<file path="config.mk">
export PLATFORM = ihp-sg13g2
export DESIGN_NAME = hazard_ctrl
export DESIGN_NICKNAME = d
export VERILOG_FILES = /design/src/rtl/hazard_pkg.sv /design/src/rtl/hazard_detect.sv /design/src/rtl/hazard_ctrl.sv
export SDC_FILE = /design/constraint.sdc
export NUM_CORES = 1
export LEC_CHECK = 0
export BUFFER_PORTS_ARGS = -buffer_cell sg13g2_buf_2
export CAP_MARGIN = 10
export CORE_AREA = 20 20 83 86
export DETAILED_ROUTE_END_ITERATION = 12
export DIE_AREA = 0 0 103 106
export SLEW_MARGIN = 20
export SYNTH_ARGS = -nofsm -noshare
export SYNTH_HDL_FRONTEND = slang
export SYNTH_SLANG_ARGS = --single-unit
</file>
<file path="constraint.sdc">
create_clock -name clk -period 4.6 [get_ports clk]
set_clock_uncertainty 0.1 [all_clocks]
set_input_delay 1.38 -clock clk [delete_from_list [all_inputs] [get_ports clk]]
set_output_delay 1.38 -clock clk [all_outputs]
set_load 0.01 [all_outputs]
</file>
<file path="src/rtl/hazard_pkg.sv">
// Shared types and constants for the ID-stage hazard controller.
package hazard_pkg;

    localparam int REG_AW = 5;
    localparam int CNT_W  = 32;

    localparam logic [REG_AW-1:0] REG_ZERO = 5'd0;

    typedef enum logic {
        RUN    = 1'b0,
        STALL2 = 1'b1
    } hazard_state_t;

endpackage

</file>
<file path="src/rtl/hazard_detect.sv">
// Combinational hazard detection between the ID instruction and the EX instruction.
// Register 0 is hard-wired to zero, so it never forms a dependency.
module hazard_detect
    import hazard_pkg::*;
(
    input  logic [REG_AW-1:0] ID_Rs,
    input  logic [REG_AW-1:0] ID_Rt,
    input  logic              ID_uses_rt,
    input  logic              ID_branch,
    input  logic [REG_AW-1:0] EX_dest,
    input  logic              EX_reg_write,
    input  logic              EX_mem_read,
    output logic              loadHz,
    output logic              aluBrHz
);

    logic regMatch;

    // Dependency check and hazard classification
    always_comb begin
        regMatch = (EX_dest != REG_ZERO) &&
                   ((EX_dest == ID_Rs) || (ID_uses_rt && (EX_dest == ID_Rt)));
        loadHz   = EX_mem_read & regMatch;
        aluBrHz  = ID_branch & EX_reg_write & ~EX_mem_read & regMatch;
    end

endmodule

</file>
<file path="src/rtl/hazard_ctrl.sv">
// Hazard controller: stalls the front end on load-use and ALU-to-branch
// dependencies, flushes IF/ID on taken branches and jumps.
// A load feeding a branch needs two stall cycles (RUN then STALL2).
// Optional macro HAZARD_STATS_EN enables the stall/flush cycle counters;
// without it the counter ports read as zero.
module hazard_ctrl
    import hazard_pkg::*;
(
    input  logic              clk,
    input  logic              rst,
    input  logic [REG_AW-1:0] ID_Rs,
    input  logic [REG_AW-1:0] ID_Rt,
    input  logic              ID_uses_rt,
    input  logic              ID_branch,
    input  logic              branch_taken,
    input  logic              jump,
    input  logic [REG_AW-1:0] EX_dest,
    input  logic              EX_reg_write,
    input  logic              EX_mem_read,
    output logic              pc_write,
    output logic              ifid_write,
    output logic              ifid_flush,
    output logic              idex_bubble,
    output logic [CNT_W-1:0]  stall_count,
    output logic [CNT_W-1:0]  flush_count
);

    hazard_state_t state;
    logic          loadHz;
    logic          aluBrHz;
    logic          stallNow;

    hazard_detect uDetect (
        .ID_Rs        (ID_Rs),
        .ID_Rt        (ID_Rt),
        .ID_uses_rt   (ID_uses_rt),
        .ID_branch    (ID_branch),
        .EX_dest      (EX_dest),
        .EX_reg_write (EX_reg_write),
        .EX_mem_read  (EX_mem_read),
        .loadHz       (loadHz),
        .aluBrHz      (aluBrHz)
    );

    // STALL2 stalls regardless of inputs; in RUN any hazard stalls immediately
    assign stallNow = (state == STALL2) | loadHz | aluBrHz;

    // State register: a load feeding a branch holds the front end one extra cycle
    always_ff @(posedge clk) begin
        if (rst) begin
            state <= RUN;
        end else begin
            case (state)
                RUN:     state <= (loadHz & ID_branch) ? STALL2 : RUN;
                STALL2:  state <= RUN;
                default: state <= RUN;
            endcase
        end
    end

    // Output decode: reset, then stall, then redirect, then normal flow
    always_comb begin
        pc_write    = 1'b1;
        ifid_write  = 1'b1;
        ifid_flush  = 1'b0;
        idex_bubble = 1'b0;
        if (rst) begin
            pc_write    = 1'b0;
            ifid_write  = 1'b0;
            ifid_flush  = 1'b1;
            idex_bubble = 1'b1;
        end else if (stallNow) begin
            // Stall beats a simultaneous redirect; the branch is re-evaluated afterwards
            pc_write    = 1'b0;
            ifid_write  = 1'b0;
            idex_bubble = 1'b1;
        end else if (branch_taken | jump) begin
            ifid_flush  = 1'b1;
        end
    end

`ifdef HAZARD_STATS_EN
    // Cycle counters for stalls and flushes, wrapping naturally at 2^32
    always_ff @(posedge clk) begin
        if (rst) begin
            stall_count <= '0;
            flush_count <= '0;
        end else begin
            if (stallNow)   stall_count <= stall_count + 32'd1;
            if (ifid_flush) flush_count <= flush_count + 32'd1;
        end
    end
`else
    assign stall_count = '0;
    assign flush_count = '0;
`endif

endmodule

</file>
# --- Yosys cells after proc, flatten, opt, wreduce, memory -nomap -nowiden ---
# Index checks and enable logic that the tools add are counted.
totals:
  ff_bits: 1
  inputBits: 23
  output_inout_bits: 68
classes:
  eq_ne: 2
  n_mux: 9
  bitwise_logic: 10
  reduce_logical: 4
ops:
  columns: ["op", "n"]
  rows:
  - ["== test 5 bit", 2]
  - ["two-way mux 1 bit", 8]
  - ["AND 1 bit", 5]
  - ["nonzero test 5 bit", 1]
  - ["OR 1 bit", 3]
  - ["logical AND 1 bit", 2]
  - ["inverter 1 bit", 2]
  - ["case mux 1 bit (2 select lines)", 1]
  - ["logical OR 1 bit", 1]

# --- Depth between registers and ports, before layout ---
# Gate-level depths: netlist of run 1.
logic_depth:
  ltp_word: 9
  mapped_depth: 6

# --- By module ---
# Synthesis of run 1 repeated with hierarchy kept, for this count alone.
hier_totals:
  cells_unflattened: 96
  hier_area_um2: 878.1
by_module_without_submodules:
  columns: ["mod", "instances", "cells_per_inst", "area_each_um2"]
  rows:
  - ["hazard_ctrl", 1, 75, 604.2]
  - ["hazard_detect", 1, 21, 273.9]

# --- Least setup slack after synthesis of run 1 ---
# Ideal clock, no wire load.
synth_timing:
  kind: "input port to output port"
  startpoint: "in EX_dest[0]"
  endpoint: "out pc_write"
  arrival_time_ns: 2.009
  required_ns: 3.120
  path_slack_ns: 1.111
  cell_stages: 6
  path_buffers: 1
  cell_sequence: "xor2_1 nor4_2 a22oi_1 nor2_2 a21oi_1 buf_1"
synth_via:
  elab_chain_cells: 9
synth_lines:
  columns: ["item", "line_no", "source"]
  rows:
  - ["start: declaration", "hazard_ctrl.sv:17", "input logic [REG_AW-1:0] EX_dest,"]
  - ["== test 5 bit", "hazard_detect.sv:22", "((EX_dest == ID_Rs) || (ID_uses_rt && (EX_dest == ID_Rt)));"]
  - ["logical AND 1 bit", "hazard_detect.sv:22", null]
  - ["logical OR 1 bit", "hazard_detect.sv:22", null]
  - ["logical AND 1 bit *", "hazard_detect.sv:21", "regMatch = (EX_dest != REG_ZERO) &&"]
  - ["AND 1 bit", "hazard_detect.sv:23", "loadHz = EX_mem_read & regMatch;"]
  - ["OR 1 bit", "hazard_ctrl.sv:46", "assign stallNow = (state == STALL2) | loadHz | aluBrHz;"]
  - ["OR 1 bit *", "hazard_ctrl.sv:46", null]
  - ["two-way mux 1 bit * (2 in series)", null, null]
  - ["end: declaration", "hazard_ctrl.sv:20", "output logic pc_write,"]
# Mark *: on every way between the ends. The rest lies on a longest branch, timed or not.

# --- Worst setup path in the final report of run 1 ---
layout_timing:
  startpoint: "in EX_dest[0]"
  endpoint: "out idex_bubble"
layout_via:
  elab_chain_cells: 9
layout_lines:
  columns: ["item", "line_no", "source"]
  rows:
  - ["== test 5 bit", "hazard_detect.sv:22", null]
  - ["logical AND 1 bit", "hazard_detect.sv:22", null]
  - ["logical OR 1 bit", "hazard_detect.sv:22", null]
  - ["logical AND 1 bit *", "hazard_detect.sv:21", null]
  - ["AND 1 bit", "hazard_detect.sv:23", null]
  - ["OR 1 bit", "hazard_ctrl.sv:46", null]
  - ["OR 1 bit *", "hazard_ctrl.sv:46", null]
  - ["two-way mux 1 bit *", "hazard_ctrl.sv:72", "end else if (stallNow) begin"]
  - ["two-way mux 1 bit *", "hazard_ctrl.sv:67", "if (rst) begin"]
  - ["end: declaration", "hazard_ctrl.sv:23", "output logic idex_bubble,"]
# Marks and branches as above.

==> flow_summary.ini, run 1 <==
[worst_setup_path]
worst_ep_required_time_ps = 3120
crit_path_end_kind = output pin
start_kind = input port
arrival_ps = 2120
cp_max_fo = 3
rr_worst_depth = 3
crit_type = in2out

[synth]
yosysTopAreaCellShare_pct = 53.8
synth-simple-area-share_pct = 13.7
synth_top_area_cell = buf_1
ys_seq_area_share_pct = 5.59
postSynthAreaPerCell_um2 = 9.03
synthMuxAreaShare_pct = 0
netlist_instances = 97
synthesis.area_um2 = 876
ys_ff_latch = 1
ys_warn_count = 1
synth_xor_area_share_pct = 16.6
synth_comb_area_leader = buffers and inverters
ys_types = 19
synth_compound_area_share_pct = 7.45
synth_area_leaders = buf_1 54%, xor2_1 15%, dfrbpq_1 5.6%

[detailed_routing]
viasPerCell = 2.99
vias = 362
wl_metal4_um = 0
drc_errors = 0
drtIter0Drc = 7
wire_per_inst_um = 24.3
drt_pass1_iterations = 3
wl_metal2_um = 1790
drtAntennaViolNets = 0
drt-total-wl_um = 2940
dr_wl_metal3_um = 1150

[layout]
area_delta_synth_final_pct = 25.3
multiInputGateArea_um2 = 330
largest_reg_flops = 1
fin_util_pct = 29.1
final_cell_area_mm2 = 0.00110
fill_cells = 270
fin_nets = 146
seq_area_um2 = 49.0
regMostFlops = state
drive_gt1_share_pct = 24.0
insertedDiodeCount = 0
reg_top3 = state: 1 flops

[power_and_ir_drop]
p_comb_mw = 0.0320
p_int_mw = 0.0227
p_seq_share_pct = 27.1
p_leak_nw = 167
p_seq_mw = 0.0120
switching_share_pct = 48.2
power_density_mw_per_mm2 = 40.2
combPwrFrac_pct = 72.5
switchingPower_mw = 0.0213
ir_drop_uv = 149
top_power_group = combinational cells

[floorplanning]
die_area_mm2 = 0.0109
io_pins = 91
taps = 0
start_util_pct = 23.2
rows = 16
dieWidth_um = 103
die_y_um = 106
core_area_mm2 = 0.00377

[sta]
setup_viol = 0
period_share_pct = 78.2
clock.fmax_mhz = 278
maxSlewViolCount = 0
finalSetupTns_ps = 0
rsz0062_at_grt = no
drv_fanout = 0
finalHoldViolCount = 0
relSlewSlack_pct = 95.2
worst_pin_slew_ps = 120
fin_crit_ps = 3600

[run_status]
status = finished clean

[cts]
post_cts_resized = 0
hold_buffers = 0
worstSkewPairLatency_ps = 0
cts.clk_slew.worst_paths_ps = 0
post_cts.repair.setup_buffers = 0

[grt]
antenna_found_initial = 0
grt_pass1_wl_um = 3920
grtUsageTotal_pct = 3.48
grt_overflow = 0
grt_max_degree = 4
grt_pass1_vias = 435

[worst_hold_path]
hp-class = reg2reg
whs_path_depth = 3

[job]
drv_cap = 0

[place]
place_congestion = 0.577
io_buffers = 26
hpwl_um = 2870
placed_area_mm2 = 0.00110
## worst max-delay path: stages
cell and delay (ps):
buf_2 80, xor2_1 110, nor4_2 140, a22oi_1 110, nor2_2 100, a21o_1 110, buf_2 80
## through the flow
stage / setup slack [ps] / std cells / power (mW) / hold slack (ps)
2_1_floorplan: 1110 / 160 / 0.0414 / 212
3_3_place_gp: 1010 / 121 / 0.0405 / 236
3_5_place_dp: 1000 / 121 / 0.0409 / 231
4_1_cts: 1000 / 121 / 0.0409 / 231
5_1_grt: 901 / 121 / 0.0482 / 263
6_report: 1000 / 121 / 0.0442 / 230
## path summary, 6_finish.rpt
kind	from	endpoint	slack, ps
max	EX_dest[0]	idex_bubble	1000
min	state$_SDFF_PP0_	state$_SDFF_PP0_	230
max reg2reg	state$_SDFF_PP0_	state$_SDFF_PP0_	3960
min reg2reg	state$_SDFF_PP0_	state$_SDFF_PP0_	230
## cell usage after synthesis
| library cell | number |
|---|---|
| inv_1 | 2 |
| tiehi | 1 |
| a22oi_1 | 2 |
| nor2_2 | 1 |
| nor4_2 | 1 |
| nor3_2 | 1 |
| and2_1 | 2 |
| xor2_1 | 9 |
| dfrbpq_1 | 1 |
| nand2_1 | 2 |
| o21ai_1 | 1 |
| a21oi_1 | 1 |
| nor2_1 | 1 |
| nor2b_1 | 1 |
| nor4_1 | 2 |
| buf_1 | 65 |
| xnor2_1 | 1 |
| a21o_1 | 2 |
| tielo | 1 |
## cell type report
type / instances / share of cell area (%)
multi-input combinational: 27 / 30.1
tie: 65 / 43.0
inverter: 2 / 0.992
timing repair buffer: 26 / 21.5
sequential: 1 / 4.46
## cell families (layout without fill, tap and decap cells)
logic type	after synthesis	after routing
flip-flops	1	1
other	2	65
AND/OR/NAND/NOR	11	11
AO/OA/AOI/OAI	6	6
buffers and inverters	67	28
XOR/XNOR	10	10
## layout by cell type, fill, tap and decap left out, drive strengths merged
master,count
a21o,2
a21oi,1
a22oi,2
and2,2
buf,26
dfrbpq,1
inv,2
nand2,2
nor2,2
nor2b,1
nor3,1
nor4,3
o21ai,1
tiehi,1
tielo,64
xnor2,1
xor2,9
## power groups by stage
| stage | combinational (mW) | clock [mW] | sequential (mW) |
|---|---|---|---|
| 2_1_floorplan | 0.0295 | 0 | 0.0120 |
| 3_3_place_gp | 0.0285 | 0 | 0.0120 |
| 3_5_place_dp | 0.0289 | 0 | 0.0120 |
| 4_1_cts | 0.0289 | 0 | 0.0120 |
| 5_1_grt | 0.0362 | 0 | 0.0120 |
## per-layer routing
metal | vias to the layer above | part of all wire, % | GRT usage, %
Metal1 | 221 | - | -
Metal4 | 0 | 0 | 0
Metal2 | 141 | 61 | 9.89
Metal3 | 0 | 39 | 4.81
Metal5 | - | 0 | 0
Note: power is estimated with default switching activity, not from simulation.
==> run 2: changes to the inputs <==
clock period = 3.5 ns   (was 4.6 ns; I/O delays follow)
==> run 2 against run 1 <==
Critical path depth stayed put. Worst setup slack worse by 460 ps. Cell count did not move. Power is 31% higher. Via count up 2.8%. Wire length is 2.7% higher. Sequential power is 31% higher. Register-to-register slack lost 1100 ps. Critical path type unchanged. Highest routed layer is now Metal4.
==> flow_summary.ini, run 2 (same netlist as run 1, synthesis figures left out) <==
[run_status]
status = finished clean

[detailed_routing]
drtAntennaViolNets = 0
viasPerCell = 3.07
drtIter0Drc = 8
drt_pass1_iterations = 4
drt-total-wl_um = 3020
wire_per_inst_um = 24.9
vias = 372
drc_errors = 0

[sta]
period_share_pct = 84.4
worst_pin_slew_ps = 129
fin_crit_ps = 2950
fin_ws_ps = 548
finalHoldViolCount = 0
rsz0062_at_grt = no
drv_fanout = 0
finalSetupTns_ps = 0
clock.fmax_mhz = 339
relSlewSlack_pct = 94.9
maxSlewViolCount = 0
setup_viol = 0

[power_and_ir_drop]
p_leak_nw = 166
p_seq_share_pct = 27.2
power_density_mw_per_mm2 = 52.7
switchingPower_mw = 0.0279
ir_drop_uv = 402
switching_share_pct = 48.1
power_mw = 0.0579
top_power_group = combinational cells
p_comb_mw = 0.0420
p_int_mw = 0.0299
p_seq_mw = 0.0157
combPwrFrac_pct = 72.6

[worst_setup_path]
worst_ep_required_time_ps = 2350
crit_path_end = idex_bubble
r2r_slack_ps = 2850
rr_startpoint = state$_SDFF_PP0_
start_kind = input port
startpoint = EX_dest[0]
rr_worst_depth = 3
cp_max_fo = 3
crit_path_end_kind = output pin
crit_type = in2out
arrival_ps = 1800
regToRegEndpoint = state$_SDFF_PP0_

[place]
place_ws_ps = 533
placed_area_mm2 = 0.00110
hpwl_um = 2940
place_congestion = 0.578
io_buffers = 26

[floorplanning]
rows = 16
core_area_mm2 = 0.00377
io_pins = 91
start_util_pct = 23.2
taps = 0
die_area_mm2 = 0.0109
dieWidth_um = 103
die_y_um = 106

[grt]
antenna_found_initial = 0
grt_overflow = 0
grt_pass1_wl_um = 3990
grt_max_degree = 4
grtUsageTotal_pct = 3.53
grt_pass1_vias = 416

[layout]
final_common_cell = tielo
final_cell_mix = 64 x tielo, 26 x buf_2, 9 x xor2_1
insertedDiodeCount = 0
largest_reg_flops = 1
reg_top3 = state: 1 flops
fin_nets = 146
drive_gt1_share_pct = 24.0
area_delta_synth_final_pct = 25.3
final_cell_area_mm2 = 0.00110
fin_util_pct = 29.1
regMostFlops = state
fill_cells = 279

[cts]
post_cts.repair.setup_buffers = 0
post_cts_resized = 0
worstSkewPairLatency_ps = 0
hold_buffers = 0
cts.clk_slew.worst_paths_ps = 0

[job]
drv_cap = 0

[worst_hold_path]
hp-class = reg2reg
whs_path_depth = 3
[run 2: stage by stage]
step,hold slack [ps],cells
after global routing,254,121
after CTS,237,121
after floorplan,212,160
final,238,121
after global placement,235,121
after detailed placement,237,121
[run 2: layout make-up]
| type | count | area, µm² | area share (%) |
|---|---|---|---|
| flip-flops and latches | 1 | 49.0 | 4.46 |
| tie cells | 65 | 472 | 43.0 |
| inverters | 2 | 10.9 | 0.992 |
| repair buffers | 26 | 236 | 21.5 |
| multi-input cells | 27 | 330 | 30.1 |
[run 2: layer usage]
layer	GRT usage [%]	wire length, µm	vias to the layer above	part of all wire, %
Metal3	4.74	1170	2	39
Metal4	0	1	0	0.033
Metal1	-	-	221	-
Metal5	0	0	-	0
Metal2	10.2	1850	149	61
[run 2: critical path: stages]
cell and delay (ps):
buf_2 80, xor2_1 110, nor4_2 150, a22oi_1 120, nor2_2 100, a21o_1 120, buf_2 80
[run 2: power by group through the flow]
stage / logic, mW / registers [mW] / clock network (mW)
CTS: 0.0380 / 0.0157 / 0
floorplan: 0.0387 / 0.0157 / 0
global placement: 0.0374 / 0.0157 / 0
global route: 0.0476 / 0.0157 / 0
detailed placement: 0.0380 / 0.0157 / 0
[run 2: worst min-delay path by stage]
stage / startpoint / end / slack (ps)
final: state$_SDFF_PP0_ / state$_SDFF_PP0_ / 240
after floorplan: state$_SDFF_PP0_ / state$_SDFF_PP0_ / 210
after global placement: state$_SDFF_PP0_ / state$_SDFF_PP0_ / 240
after CTS: state$_SDFF_PP0_ / state$_SDFF_PP0_ / 240
after global routing: state$_SDFF_PP0_ / state$_SDFF_PP0_ / 250
after detailed placement: state$_SDFF_PP0_ / state$_SDFF_PP0_ / 240
==> run 3: changes to the inputs <==
clock period = 2.5 ns   (was 3.5 ns; I/O delays follow)
==> run 3 against run 2 <==
Sequential share of layout area did not move. Sequential power rose by 40%. Die area did not move. Critical path type unchanged. Final area did not move. Largest power group unchanged.
==> flow_summary.ini, run 3 (same netlist as run 1, synthesis figures left out) <==
[layout]
drive_gt1_share_pct = 24.0
fin_nets = 146
final_cell_mix = 64 x tielo, 26 x buf_2, 9 x xor2_1
final_common_cell = tielo
area_delta_synth_final_pct = 25.3
regMostFlops = state
reg_top3 = state: 1 flops
final_cell_area_mm2 = 0.00110
stdcell_count = 121
insertedDiodeCount = 0
largest_reg_flops = 1

[detailed_routing]
wl_metal2_um = 1890
wl_metal4_um = 5
vias = 389
drtIter0Drc = 4
drt-total-wl_um = 3060
drtAntennaViolNets = 0
viasPerCell = 3.21
drt_pass1_iterations = 2
drc_errors = 0
wire_per_inst_um = 25.3
dr_wl_metal3_um = 1170

[sta]
rsz0062_at_grt = no
finalHoldViolCount = 0
finalSetupTns_ps = 0
maxSlewViolCount = 0
hold_slack_ps = 239
period_share_pct = 94.1
clock.fmax_mhz = 425
relSlewSlack_pct = 94.6
fin_crit_ps = 2350
worst_pin_slew_ps = 135
drv_fanout = 0
setup_viol = 0

[worst_setup_path]
crit_type = in2out
cp_max_fo = 3
arrival_ps = 1500
start_kind = input port
worst_ep_required_time_ps = 1650
crit_path_end_kind = output pin

[power_and_ir_drop]
p_seq_mw = 0.0220
power_density_mw_per_mm2 = 74.2
power_mw = 0.0814
switching_share_pct = 48.4
ir_drop_uv = 234
p_leak_nw = 169
p_int_mw = 0.0418
p_comb_mw = 0.0592
switchingPower_mw = 0.0394
combPwrFrac_pct = 72.7
top_power_group = combinational cells
p_seq_share_pct = 27.1

[floorplanning]
taps = 0
rows = 16
die_y_um = 106
start_util_pct = 23.2
core_area_mm2 = 0.00377
dieWidth_um = 103
io_pins = 91
die_area_mm2 = 0.0109

[cts]
cts.clk_slew.worst_paths_ps = 0
worstSkewPairLatency_ps = 0
post_cts_resized = 0
hold_buffers = 0
post_cts.repair.setup_buffers = 0

[grt]
antenna_found_initial = 0
grt_max_degree = 4
grtUsageTotal_pct = 3.50
grt_pass1_wl_um = 3900
grt_overflow = 0
grt_pass1_vias = 408

[place]
place_inst = 121
io_buffers = 26
place_congestion = 0.575
placed_area_mm2 = 0.00110
hpwl_um = 2970

[run_status]
status = finished clean

[worst_hold_path]
hp-class = reg2reg

[job]
drv_cap = 0
run 3: cell counts in the layout (fill, tap and decap cells not counted):
Identical to the previous run, type by type.
run 3: layer usage:
metal   global-route usage (%)  part of all wire (%)  up-vias
Metal2                    10.1                    62      164
Metal4                       0                  0.16        0
Metal3                    4.74                    38        4
Metal5                       0                     0        -
Metal1                       -                     -      221
run 3: path summary, 6_finish.rpt:
kind / to / depth (start not counted) / start / slack, ps
worst max register to register: state$_SDFF_PP0_ / 3 / state$_SDFF_PP0_ / 1850
worst min-delay path: state$_SDFF_PP0_ / 3 / state$_SDFF_PP0_ / 240
worst min register to register: state$_SDFF_PP0_ / 3 / state$_SDFF_PP0_ / 240
worst max-delay path: idex_bubble / 7 / EX_dest[0] / 150
run 3: per-stage QoR:
| stage | worst slack [ps] | util [%] |
|---|---|---|
| 6_report | 149 | 29.1 |
| 5_1_grt | 96.2 | 29.1 |
| 4_1_cts | 155 | 29.1 |
| 3_5_place_dp | 155 | 29.1 |
| 3_3_place_gp | 166 | 29.1 |
| 2_1_floorplan | 271 | - |
run 3: power by group through the flow:
stage | Combinational, mW | Sequential [mW] | Clock, mW
global route | 0.0663 | 0.0220 | 0
CTS | 0.0534 | 0.0220 | 0
detailed placement | 0.0533 | 0.0220 | 0
global placement | 0.0526 | 0.0220 | 0
floorplan | 0.0542 | 0.0220 | 0
run 3: layout make-up:
type                            count  area (µm²)
Fill cell                         265        2680
Tie cell                           65         472
Multi-Input combinational cell     27         330
Timing Repair Buffer               26         236
Sequential cell                     1        49.0
Inverter                            2        10.9
run 3: worst max-delay path, cell delays in order:
cell	delay, ps
buf_2	70
xor2_1	110
nor4_2	150
a22oi_1	120
nor2_2	100
a21o_1	110
buf_2	90
